**src/rtl/nandy_pkg.sv**
```systemverilog
// Shared definitions for the fetch sequencer: state encoding, PC width
// and the address the sequencer restarts from after reset.
package nandy_pkg;

  localparam int PC_W = 16;
  localparam logic [PC_W-1:0] RESET_VEC = 16'h0000;

  typedef enum logic [1:0] {
    FETCH = 2'b00,
    EXEC0 = 2'b01,
    EXEC1 = 2'b10
  } state_t;

endpackage

```
**src/rtl/pc_incr.sv**
```systemverilog
// PC incrementer built as a ripple of half adders, matching the
// gate-level style of the rest of the machine. The carry out of the top
// bit is dropped so 0xFFFF wraps to 0x0000.
module pc_incr
  import nandy_pkg::*;
(
  input  logic [PC_W-1:0] a,
  output logic [PC_W-1:0] sum
);

  logic [PC_W-1:0] chain;

  assign chain[0] = 1'b1;

  for (genvar i = 0; i < PC_W; i++) begin : g_ha
    assign sum[i] = a[i] ^ chain[i];
    if (i < PC_W - 1) begin : g_carry
      assign chain[i+1] = a[i] & chain[i];
    end
  end

endmodule

```
**src/rtl/fetch_sequencer.sv**
```systemverilog
// Fetch/execute sequencer: fetches one instruction byte per instruction,
// then runs one or two execute cycles (two when inst[7] is set). It owns
// the PC, the instruction register and the carry flag.
module fetch_sequencer
  import nandy_pkg::*;
(
  input  logic            clk,
  input  logic            rst,
  output logic            imem_req,
  output logic [PC_W-1:0] imem_addr,
  input  logic            imem_ack,
  input  logic [7:0]      imem_data,
  output logic [7:0]      inst,
  output logic            cycle,
  output logic            exec,
  output logic            carry,
  input  logic            carry_in,
  input  logic            wc_en,
  input  logic            jump_en,
  input  logic [PC_W-1:0] jump_target,
  input  logic            mem_stall,
  output logic [PC_W-1:0] pc_link
);

  state_t          state;
  state_t          state_next;
  logic [PC_W-1:0] pc;
  logic [PC_W-1:0] pc_plus1;
  logic            fetch_done;
  logic            exec_commit;

  pc_incr u_pc_incr (
    .a   (pc),
    .sum (pc_plus1)
  );

  // A fetch completes when memory acknowledges in FETCH; execute-side
  // strobes only act in EXEC0 or in an EXEC1 cycle that is not stalled.
  assign fetch_done  = (state == FETCH) && imem_ack;
  assign exec_commit = (state == EXEC0) || ((state == EXEC1) && !mem_stall);

  assign imem_addr = pc;
  assign pc_link   = pc;

  // State register.
  always_ff @(posedge clk) begin
    if (rst) state <= FETCH;
    else     state <= state_next;
  end

  // Next-state logic: long instructions take EXEC1, which stalls on memory.
  always_comb begin
    state_next = state;
    case (state)
      FETCH:   state_next = imem_ack ? EXEC0 : FETCH;
      EXEC0:   state_next = inst[7] ? EXEC1 : FETCH;
      EXEC1:   state_next = mem_stall ? EXEC1 : FETCH;
      default: state_next = FETCH;
    endcase
  end

  // Output decode from the current state.
  always_comb begin
    imem_req = 1'b0;
    exec     = 1'b0;
    cycle    = 1'b0;
    case (state)
      FETCH:   imem_req = 1'b1;
      EXEC0:   exec     = 1'b1;
      EXEC1: begin
        exec  = 1'b1;
        cycle = 1'b1;
      end
      default: imem_req = 1'b1;
    endcase
  end

  // PC: advance on a completed fetch, load the jump target on a committed jump.
  always_ff @(posedge clk) begin
    if (rst)                         pc <= RESET_VEC;
    else if (fetch_done)             pc <= pc_plus1;
    else if (exec_commit && jump_en) pc <= jump_target;
  end

  // Instruction register captures the fetched byte.
  always_ff @(posedge clk) begin
    if (rst)             inst <= 8'h00;
    else if (fetch_done) inst <= imem_data;
  end

  // Carry flag takes the ALU carry on a committed write-carry strobe.
  always_ff @(posedge clk) begin
    if (rst)                       carry <= 1'b0;
    else if (exec_commit && wc_en) carry <= carry_in;
  end

endmodule

```
**config.mk**
```make
export PLATFORM = ihp-sg13g2
export DESIGN_NAME = fetch_sequencer
export DESIGN_NICKNAME = d
export VERILOG_FILES = /design/src/rtl/nandy_pkg.sv /design/src/rtl/pc_incr.sv /design/src/rtl/fetch_sequencer.sv
export SDC_FILE = /design/constraint.sdc
export NUM_CORES = 1
export LEC_CHECK = 0
export BUFFER_PORTS_ARGS = -buffer_cell sg13g2_buf_2
export CAP_MARGIN = 15
export CORE_MARGIN = 35
export CORE_UTILIZATION = 49
export CTS_BUF_LIST = sg13g2_buf_16
export DETAILED_ROUTE_END_ITERATION = 8
export PLACE_DENSITY_LB_ADDON = 0.15
export SYNTH_ARGS = -nofsm -noshare
export SYNTH_HDL_FRONTEND = slang
export SYNTH_SLANG_ARGS = --single-unit
```
**constraint.sdc**
```tcl
create_clock -name clk -period 1.45 [get_ports clk]
set_input_delay 0.145 -clock clk [delete_from_list [all_inputs] [get_ports clk]]
set_output_delay 0.145 -clock clk [all_outputs]
set_load 0.02 [all_outputs]
```
==> reports/qor.csv, run 1 <==
stage;metric;value;unit
outcome;status;finished clean;
final_layout;most frequent cells in the layout;74 x buf_2, 27 x dfrbpq_1, 27 x tiehi;
yosys;Syn Inst Count;182;
yosys;FF+latch count, synth;27;
clock_network;clock-pin slew on the worst setup and hold paths;20;ps
flow_run;max cap viols;0;
timing;Final period util;87.25;%
detailed_routing;DR pass1 iterations;4;
worst_setup_path;crit start category;register;
clock_network;CTS max path bufs;2;
clock_network;Skew-Pair Late Insertion Delay;130;ps
hold_path;class of the worst hold path;in2reg;
pwr;LEAKAGE;124.4;nW
worst_setup_path;critical path class;reg2reg;
final_layout;antenna cells;0;
final_layout;most common cell after layout, fill and taps aside;buf_2;
floorplanning;Starting Density;51.35;%
clock_network;clock sinks;27;
global_route;number of global-route vias before repair;1446;
timing;Worst-Margin Slew;348.1;ps
clock_network;CTS Root Cell;buf_16;
floorplanning;core area;5378;um2
detailed_routing;DRC Markers;0;
final_layout;Nets;310;
yosys;syn_area_per_cell;15.17;um2
detailed_routing;via count;1456;
timing;Final setup violation count;0;
clock_network;# Post-CTS Setup Buffers;0;
clock_network;CTS resizes;0;
worst_setup_path;cell family with most CP delay;simple AND/OR/NAND/NOR gates;
timing;Slew headroom;86.12;%
timing;f_max;790.5;MHz
final_layout;P&R area growth vs syn;35.87;%
detailed_routing;vias per inst;5.237;
timing;max-fanout violation count;0;
worst_setup_path;CP Max Fanout;8;
final_layout;share of layout cells above drive strength 1;29.14;%
placement;# placed instances;272;
floorplanning;Tap Count;0;
clock_network;CTS Hold Buffers Added;0;
placement;port bufs;74;
placement;RD Place Congestion;0.5425;
timing;fin crit period;1265;ps
worst_setup_path;CP Data Required Time;1440;ps
timing;max-slew violations;0;
floorplanning;Die ar.;21050;um2
floorplanning;DIE WIDTH;145.1;um
floorplanning;I/O pins;75;
pwr;Max VDD drop;6.916;mV
yosys;Synthesis Warnings;1;
clock_network;CTS buffer count;5;
floorplanning;Site Rows;19;
final_layout;Finished Layout Cells;278;
yosys;Seq/Total Area, Yosys;47.90;%
clock_network;CTS tree;done;
detailed_routing;Final Routed Wirelength;7.596;mm
pwr;P per Cell Area;527.9;nW/um2
worst_setup_path;crit-path cells;nand2b_1, inv_1, a22oi_1, buf_1, nor2_1, nor4_1;
global_route;GR Util All Layers;4.729;%
yosys;synthesized area;2762;um2
clock_network;H-tree Lvls;2;
worst_setup_path;crit end category;register;
worst_setup_path;CP max stage delay;290;ps
detailed_routing;DRT iter0 DRCs;73;
yosys;Netlist cell types;27;
detailed_routing;Routed Antenna Nets;0;
worst_setup_path;Critical-path top delay cell;a22oi_1;
detailed_routing;routed len/inst;27.32;um
timing;final-report hold violation count;0;
global_route;pin count of the biggest net entering global routing;9;
global_route;GR Overflow Total;0;
pwr;total power;0.001981;W
timing;Clock Skew;0.7462;ps
worst_setup_path;crit path buf inv count;2;
timing;RSZ-0062 raised after global routing;no;
global_route;first-pass GRT wire length;10.92;mm
placement;hpwl dp;6.382;mm
worst_setup_path;Worst EP arrival;1260;ps
global_route;initial antenna violation count;0;
timing;setup TNS;0;ps
floorplanning;die height;145.1;um
## path summary, 6_finish.rpt
path	start	endpoint	slack, ps	cells after the start
hold reg to reg	inst[6]	inst[6]	290	2
hold / removal	rst	inst[6]	170	2
setup reg to reg	state[0]	imem_addr[7]	180	6
setup / recovery	state[0]	imem_addr[7]	180	6
## cells by family (layout without fill, tap and decap cells)
group	Yosys count	in the layout	synth area share [%]
XOR/XNOR	3	3	1.577
flip-flops	27	27	47.90
multiplexers	3	3	1.971
buffers and inverters	32	102	9.002
AO/OA/AOI/OAI	39	39	14.18
AND/OR/NAND/NOR	77	77	25.10
other	1	27	0.2628
## cell usage after synthesis
master	number	area (um2)
nor2_1	17	123.4
and4_1	2	29.03
nand3b_1	3	38.10
nand3_1	4	36.29
nand2b_1	3	27.22
inv_1	7	38.10
buf_4	3	43.55
a21oi_1	19	172.4
a221oi_1	3	43.55
xor2_1	3	43.55
nor4_2	1	21.77
mux2_1	3	54.43
nor4_1	6	65.32
buf_1	21	152.4
dfrbpq_1	27	1323
and2_1	1	9.072
or2_1	2	18.14
tiehi	1	7.258
nor2b_1	4	36.29
and3_1	4	50.80
nor3_1	5	45.36
o21ai_1	7	63.50
nand4_1	3	32.66
nand2_1	22	159.7
dlygate4sd2_1	1	14.52
a21oi_2	1	14.52
a22oi_1	9	97.64
## sequential cells by signal (all words and copies together) (netlist names)
register,count
imem_addr,16
state,2
carry,1
inst,8
## cell type report
cell class                 count  area [um2]
clock buffer                   5       226.8
clock inverter                 1       5.443
fill                         268        1626
inverter                       7       38.10
multi-input combinational    122        1183
sequential                    27        1323
tie                           27       196.0
timing repair buffer          89       780.2
## per-layer routing
| metal | wire length [um] | share of wire (%) | GRT usage [%] |
|---|---|---|---|
| Metal5 | 0 | 0 | 0 |
| Metal4 | 189 | 2.5 | 0 |
| Metal3 | 3230 | 43 | 7.326 |
| Metal2 | 4176 | 55 | 12.09 |
## power by group
part	total, W	internal (W)	switching, W
sequential	0.00108	0.00105	0.0000229
combinational	0.000194	0.0000799	0.000115
clock	0.000710	0.000504	0.000206
total	0.00198	0.00164	0.000343
## metrics by stage
step	hold slack [ps]	setup WS [ps]	cell area (um2)	util, %
6_report	172.3	184.9	3752	69.77
5_1_grt	177.5	69.90	3752	69.77
4_1_cts	167.2	176.5	3752	69.77
3_5_place_dp	287.7	185.7	3520	65.45
3_3_place_gp	286.2	215.4	3520	65.45
2_1_floorplan	246.7	215.3	2950	-
Note: power is estimated with default switching activity, not from simulation.
==> run 2: changes to the inputs <==
--- a/config.mk
+++ b/config.mk
@@ -8,10 +8,11 @@
 export BUFFER_PORTS_ARGS = -buffer_cell sg13g2_buf_2
 export CAP_MARGIN = 15
 export CORE_MARGIN = 35
-export CORE_UTILIZATION = 49
+export CORE_UTILIZATION = 52
 export CTS_BUF_LIST = sg13g2_buf_16
 export DETAILED_ROUTE_END_ITERATION = 8
 export PLACE_DENSITY_LB_ADDON = 0.15
 export SYNTH_ARGS = -nofsm -noshare
 export SYNTH_HDL_FRONTEND = slang
+export SYNTH_HIERARCHICAL = 1
 export SYNTH_SLANG_ARGS = --single-unit
==> reports/qor.csv, run 2 <==
stage;metric;value;unit;change
worst_setup_path;crit start category;register;;
yosys;Seq/Total Area, Yosys;38.98;%;-8.9 points
timing;Clock Skew;2.146;ps;+1.400 ps
detailed_routing;vias per inst;5.498;;+5.0%
yosys;syn_area_per_cell;15.15;um2;-0.17%
placement;port bufs;74;;unchanged
clock_network;CTS buffer count;5;;unchanged
floorplanning;die height;150.8;um;+3.9%
clock_network;H-tree Lvls;2;;unchanged
clock_network;clock sinks;27;;unchanged
yosys;Synthesis Warnings;4;;+3
detailed_routing;Routed Antenna Nets;0;;unchanged
floorplanning;Die ar.;22730;um2;+8.0%
detailed_routing;DR pass1 iterations;4;;unchanged
detailed_routing;routed len/inst;26.53;um;-2.9%
clock_network;CTS Root Cell;buf_16;;
pwr;Int Power;0.001743;W;+6.4%
worst_setup_path;reg2reg start;imem_addr[5];;
floorplanning;DIE WIDTH;150.8;um;+3.9%
global_route;GR Util All Layers;5.133;%;+0.40 points
global_route;first-pass GRT wire length;12.55;mm;+15%
worst_setup_path;critical path class;reg2reg;;
timing;setup TNS;0;ps;unchanged
yosys;fraction of synthesized cell area in xor and xnor cells;6.417;%;+4.8 points
placement;RD Place Congestion;0.5415;;-0.18%
detailed_routing;via count;1798;;+23%
clock_network;CTS max path bufs;2;;unchanged
timing;max-fanout violation count;0;;unchanged
yosys;largest cells by area after synthesis;dfrbpq_1 39%, and4_1 6.8%, nor3_2 6.7%, a21oi_1 6.4%, nand3_1 5.6%;;
timing;final-report hold violation count;0;;unchanged
detailed_routing;DRC Markers;0;;unchanged
clock_network;Skew-Pair Late Insertion Delay;140;ps;about the same
final_layout;most frequent cells in the layout;76 x buf_2, 28 x buf_1, 27 x dfrbpq_1, 27 x tiehi;;
hold_path;Hold Path Origin;rst;;
timing;fin crit period;1296;ps;+31.27 ps
pwr;P per Cell Area;508.5;nW/um2;-3.7%
final_layout;P&R area growth vs syn;28.72;%;
final_layout;Largest register FFs;16;;unchanged
flow_run;max cap viols;0;;unchanged
global_route;initial antenna violation count;0;;unchanged
timing;final hold slack;164.7;ps;-7.625 ps
timing;f_max;771.4;MHz;-2.4%
worst_setup_path;crit end category;register;;
global_route;GR Overflow Total;0;;unchanged
yosys;largest family of logic cells by synthesized area;simple AND/OR/NAND/NOR gates;;
worst_setup_path;CP Data Required Time;1460;ps;+20 ps
pwr;Reg power frac;50.4;%;-3.9 points
floorplanning;Site Rows;20;;+1
placement;# placed instances;321;;+18%
clock_network;CTS Hold Buffers Added;0;;unchanged
yosys;post-synth top area share;38.98;%;-8.9 points
final_layout;Finished Layout Cells;327;;+18%
yosys;commonest cells in the synthesized netlist;27 x dfrbpq_1, 24 x a21oi_1, 24 x nand2_1;;
floorplanning;I/O pins;75;;unchanged
yosys;Simple-Gate Fraction of Synth Area;31.12;%;+6.0 points
worst_setup_path;CP Max Fanout;7;;-1
floorplanning;core area;6096;um2;+13%
worst_setup_path;Critical path origin;imem_addr[5];;
outcome;status;finished clean;;
timing;Final setup violation count;0;;unchanged
pwr;Gate power share;17.2;%;+7.4 points
pwr;Max VDD drop;7.267;mV;+5.1%
floorplanning;Starting Density;55.65;%;+4.3 points
yosys;synthesized area;3393;um2;+23%
clock_network;# Post-CTS Setup Buffers;0;;unchanged
timing;Slew headroom;89.44;%;+3.3 points
yosys;Netlist cell types;31;;+15%
yosys;Main synth FF type;dfrbpq_1;;
yosys;post-synthesis mux area share;0;%;-2.0 points
yosys;Syn Inst Count;224;;+23%
global_route;pin count of the biggest net entering global routing;9;;unchanged
worst_setup_path;Worst EP arrival;1300;ps;+40 ps
timing;Final period util;89.40;%;+2.2 points
clock_network;CTS tree;done;;
timing;max-slew violations;0;;unchanged
pwr;Switching Share;21.53;%;+4.2 points
detailed_routing;Final Routed Wirelength;8.675;mm;+14%
hold_path;class of the worst hold path;in2reg;;
pwr;switching pwr;0.0004781;W;+39%
detailed_routing;DRT iter0 DRCs;93;;+27%
final_layout;share of layout cells above drive strength 1;31.19;%;+2.1 points
pwr;clock power share;32.4;%;-3.4 points
clock_network;clock-pin slew on the worst setup and hold paths;20;ps;about the same
floorplanning;Tap Count;0;;unchanged
global_route;number of global-route vias before repair;1810;;+25%
final_layout;antenna cells;0;;unchanged
clock_network;CTS resizes;0;;unchanged
pwr;LEAKAGE;133.1;nW;+7.0%
final_layout;Nets;359;;+16%
yosys;FF+latch count, synth;27;;unchanged
timing;RSZ-0062 raised after global routing;no;;
yosys;leading area contributor after synthesis;dfrbpq_1;;
yosys;compound-gate portion of the synthesized area;12.08;%;-2.1 points
placement;hpwl dp;7.259;mm;+14%
timing;Worst-Margin Slew;264.9;ps;-83.28 ps
yosys;most frequent cell after synthesis;dfrbpq_1;;
final_layout;most common cell after layout, fill and taps aside;buf_2;;
==> run 2: cell types whose count changed after synthesis, sizes merged, moves of 10 or more <==
| cell | delta |
|---|---|
| and4 | +14 |
| nand3 | +17 |
| nor2 | -11 |
| nor3 | +12 |
| o21ai | +10 |
==> run 2: logic make-up after synthesis <==
logic type | after synthesis
and+or+nand+nor | 97
AOI/OAI and AO/OA | 44
buffers and inverters | 40
DFF | 27
xor gates and xnor gates | 15
other | 1
==> run 2: final cells by class <==
class,count,area [um2]
Clock buffer,5,226.8
Multi-Input combinational cell,156,1684
Clock inverter,1,5.443
Timing Repair Buffer,104,892.7
Tie cell,27,196.0
Sequential cell,27,1323
Fill cell,305,1729
Inverter,7,39.92
==> run 2: final timing paths <==
path                                 endpoint  slack, ps  cells after the start
worst max-delay path            imem_addr[11]        150                      7
worst min-delay path                  inst[7]        160                      2
worst max register to register  imem_addr[11]        150                      7
worst min register to register        inst[0]        290                      2
==> run 2: power by group through the flow <==
stage | Sequential [W] | Clock (W) | Combinational (W)
6_report | 0.00112 | 0.000720 | 0.000382
5_1_grt | 0.00113 | 0.000763 | 0.000418
4_1_cts | 0.00112 | 0.000738 | 0.000389
3_5_place_dp | 0.00113 | 0 | 0.000387
3_3_place_gp | 0.00112 | 0 | 0.000382
2_1_floorplan | 0.00116 | 0 | 0.000224
==> run 2: routing by layer <==
layer	vias up	global-route usage (%)	part of all wire (%)	routed length [um]
Metal3	38	7.997	42	3601
Metal2	785	13.07	56	4865
Metal1	973	-	-	-
Metal4	2	0	2.1	184
Metal5	-	0	0.28	24
==> run 2: through the flow <==
step	util [%]	setup WS [ps]	power, W	area [um2]
floorplan	-	39.58	0.001379	3582
global placement	67.83	220.0	0.001506	4135
detailed placement	67.83	180.0	0.001513	4135
CTS	71.64	159.2	0.002246	4367
global route	71.64	66.65	0.002307	4367
finish	71.64	153.7	0.002221	4367
==> run 2: worst max-delay path, cell delays in order, from the launching register on <==
cell,delay [ps]
dfrbpq_1,250
nand4_1,220
nor3_1,220
nand2_1,110
xnor2_1,90
nand3_1,90
and4_1,120
nor3_2,80
==> run 3: changes to the inputs <==
--- a/config.mk
+++ b/config.mk
@@ -14,5 +14,4 @@
 export PLACE_DENSITY_LB_ADDON = 0.15
 export SYNTH_ARGS = -nofsm -noshare
 export SYNTH_HDL_FRONTEND = slang
-export SYNTH_HIERARCHICAL = 1
 export SYNTH_SLANG_ARGS = --single-unit
==> constraint.sdc (replaced) <==
create_clock -name clk -period 1.65 [get_ports clk]
set_input_delay 0.165 -clock clk [delete_from_list [all_inputs] [get_ports clk]]
set_output_delay 0.165 -clock clk [all_outputs]
set_load 0.02 [all_outputs]
==> reports/qor.csv, run 3 (synthesized netlist as in run 1, its figures left out) <==
stage;metric;value;unit;change
timing;f_max;740.7;MHz;-4.0%
timing;setup TNS;0;ps;unchanged
timing;max-slew violations;0;;unchanged
final_layout;share of layout cells above drive strength 1;30.04;%;-1.2 points
worst_setup_path;CP Data Required Time;1660;ps;+200 ps
timing;Worst-Margin Slew;386.9;ps;+122.0 ps
global_route;number of global-route vias before repair;1426;;-21%
timing;max-fanout violation count;0;;unchanged
pwr;P per Cell Area;468.6;nW/um2;-7.9%
clock_network;CTS max path bufs;2;;unchanged
worst_setup_path;reg2reg start;imem_addr[3];;
hold_path;class of the worst hold path;in2reg;;
floorplanning;die height;142.9;um;-5.2%
clock_network;H-tree Lvls;2;;unchanged
timing;crit path setup slack, layout;299.9;ps;+146.3 ps
detailed_routing;routed len/inst;27.04;um;+1.9%
timing;Slew headroom;84.57;%;-4.9 points
detailed_routing;DR pass1 iterations;4;;unchanged
clock_network;CTS buffer count;5;;unchanged
placement;hpwl dp;6.261;mm;-14%
worst_setup_path;Worst EP arrival;1360;ps;+60 ps
worst_setup_path;CP Max Fanout;6;;-1
clock_network;CTS tree;done;;
final_layout;most frequent cells in the layout;75 x buf_2, 27 x dfrbpq_1, 27 x tiehi;;
detailed_routing;DRT iter0 DRCs;78;;-16%
detailed_routing;vias per inst;5.421;;-1.4%
placement;dpl ws;322.8;ps;+142.9 ps
timing;RSZ-0062 raised after global routing;no;;
placement;# placed instances;267;;-17%
pwr;Max VDD drop;7.083;mV;-2.5%
clock_network;CTS Hold Buffers Added;0;;unchanged
placement;post-placement cell area;3485;um2;-16%
flow_run;max cap viols;0;;unchanged
floorplanning;Tap Count;0;;unchanged
timing;Clock Skew;2.029;ps;-0.1173 ps
timing;Final setup violation count;0;;unchanged
floorplanning;Die ar.;20410;um2;-10%
final_layout;Nets;305;;-15%
clock_network;# Post-CTS Setup Buffers;0;;unchanged
global_route;pin count of the biggest net entering global routing;9;;unchanged
worst_setup_path;reg-to-reg slack, setup;300;ps;+150 ps
worst_setup_path;cell count of the worst reg-to-reg path;5;;-2
timing;fin crit period;1350;ps;+53.72 ps
global_route;initial antenna violation count;0;;unchanged
detailed_routing;Routed Antenna Nets;0;;unchanged
hold_path;Hold Path Cell Cnt;2;;unchanged
detailed_routing;DRC Markers;0;;unchanged
detailed_routing;via count;1480;;-18%
final_layout;Largest register FFs;16;;unchanged
floorplanning;Starting Density;56.00;%;+0.34 points
floorplanning;I/O pins;75;;unchanged
pwr;LEAKAGE;100.2;nW;-25%
hold_path;Min-Delay Endpoint;inst[6];;
clock_network;clock sinks;27;;unchanged
clock_network;CTS resizes;0;;unchanged
final_layout;most common cell after layout, fill and taps aside;buf_2;;
global_route;GR Overflow Total;0;;unchanged
outcome;status;finished clean;;
floorplanning;core area;4932;um2;-19%
placement;port bufs;74;;unchanged
clock_network;clock-pin slew on the worst setup and hold paths;20;ps;about the same
worst_setup_path;crit start category;register;;
hold_path;Hold Path Origin;rst;;
final_layout;Finished Layout Cells;273;;-17%
detailed_routing;Final Routed Wirelength;7.383;mm;-15%
clock_network;CTS Root Cell;buf_16;;
global_route;GR Util All Layers;4.740;%;-0.39 points
worst_setup_path;r2r endpoint;imem_addr[11];;
final_layout;Design Area, Final;3718;um2;-15%
final_layout;antenna cells;0;;unchanged
worst_setup_path;crit end category;register;;
global_route;first-pass GRT wire length;10.38;mm;-17%
timing;Final period util;81.82;%;-7.6 points
final_layout;P&R area growth vs syn;34.63;%;
timing;final-report hold violation count;0;;unchanged
worst_setup_path;critical path class;reg2reg;;
floorplanning;DIE WIDTH;142.9;um;-5.2%
placement;RD Place Congestion;0.5509;;+1.7%
floorplanning;Site Rows;18;;-10%
clock_network;Skew-Pair Late Insertion Delay;130;ps;about the same
[run 3: area by class of cell]
class	instances	area [um2]
tie cells	27	196.0
inverters	7	38.10
fillers	224	1214
clock inverters	1	5.443
repair buffers	84	745.7
clock buffers	5	226.8
flip-flops and latches	27	1323
multi-input cells	122	1183
[run 3: worst max-delay path, cell delays in order, from the launching register on]
cell and delay [ps]:
dfrbpq_1 230, nand4_1 300, nor4_2 290, and4_1 250, a22oi_1 90, a21oi_2 70
[run 3: worst max path at each step]
stage                             from             to
after floorplan           imem_addr[3]  imem_addr[11]
after global placement    imem_addr[3]  imem_addr[11]
after detailed placement  imem_addr[3]  imem_addr[11]
after CTS                 imem_addr[3]  imem_addr[11]
after global routing          state[0]   imem_addr[6]
final                     imem_addr[3]  imem_addr[11]
[run 3: power by group]
part           switching (W)  internal [W]  total (W)
combinational       0.000100     0.0000693   0.000170
sequential         0.0000203      0.000925   0.000946
clock               0.000184      0.000443   0.000627
[run 3: metrics by stage]
stage / hold slack [ps] / utilization (%) / total power [W]
6_report: 187.7 / 75.39 / 0.001742
3_3_place_gp: 287.3 / 70.68 / 0.001121
5_1_grt: 194.5 / 75.39 / 0.001788
3_5_place_dp: 289.0 / 70.68 / 0.001124
4_1_cts: 182.8 / 75.39 / 0.001752
2_1_floorplan: 266.7 / - / 0.001046
[run 3: routing by layer]
| layer | up-vias | GRT usage [%] | wire [um] |
|---|---|---|---|
| Metal5 | - | 0 | 0 |
| Metal1 | 798 | - | - |
| Metal2 | 648 | 12.24 | 4103 |
| Metal3 | 34 | 7.247 | 3127 |
| Metal4 | 0 | 0 | 152 |
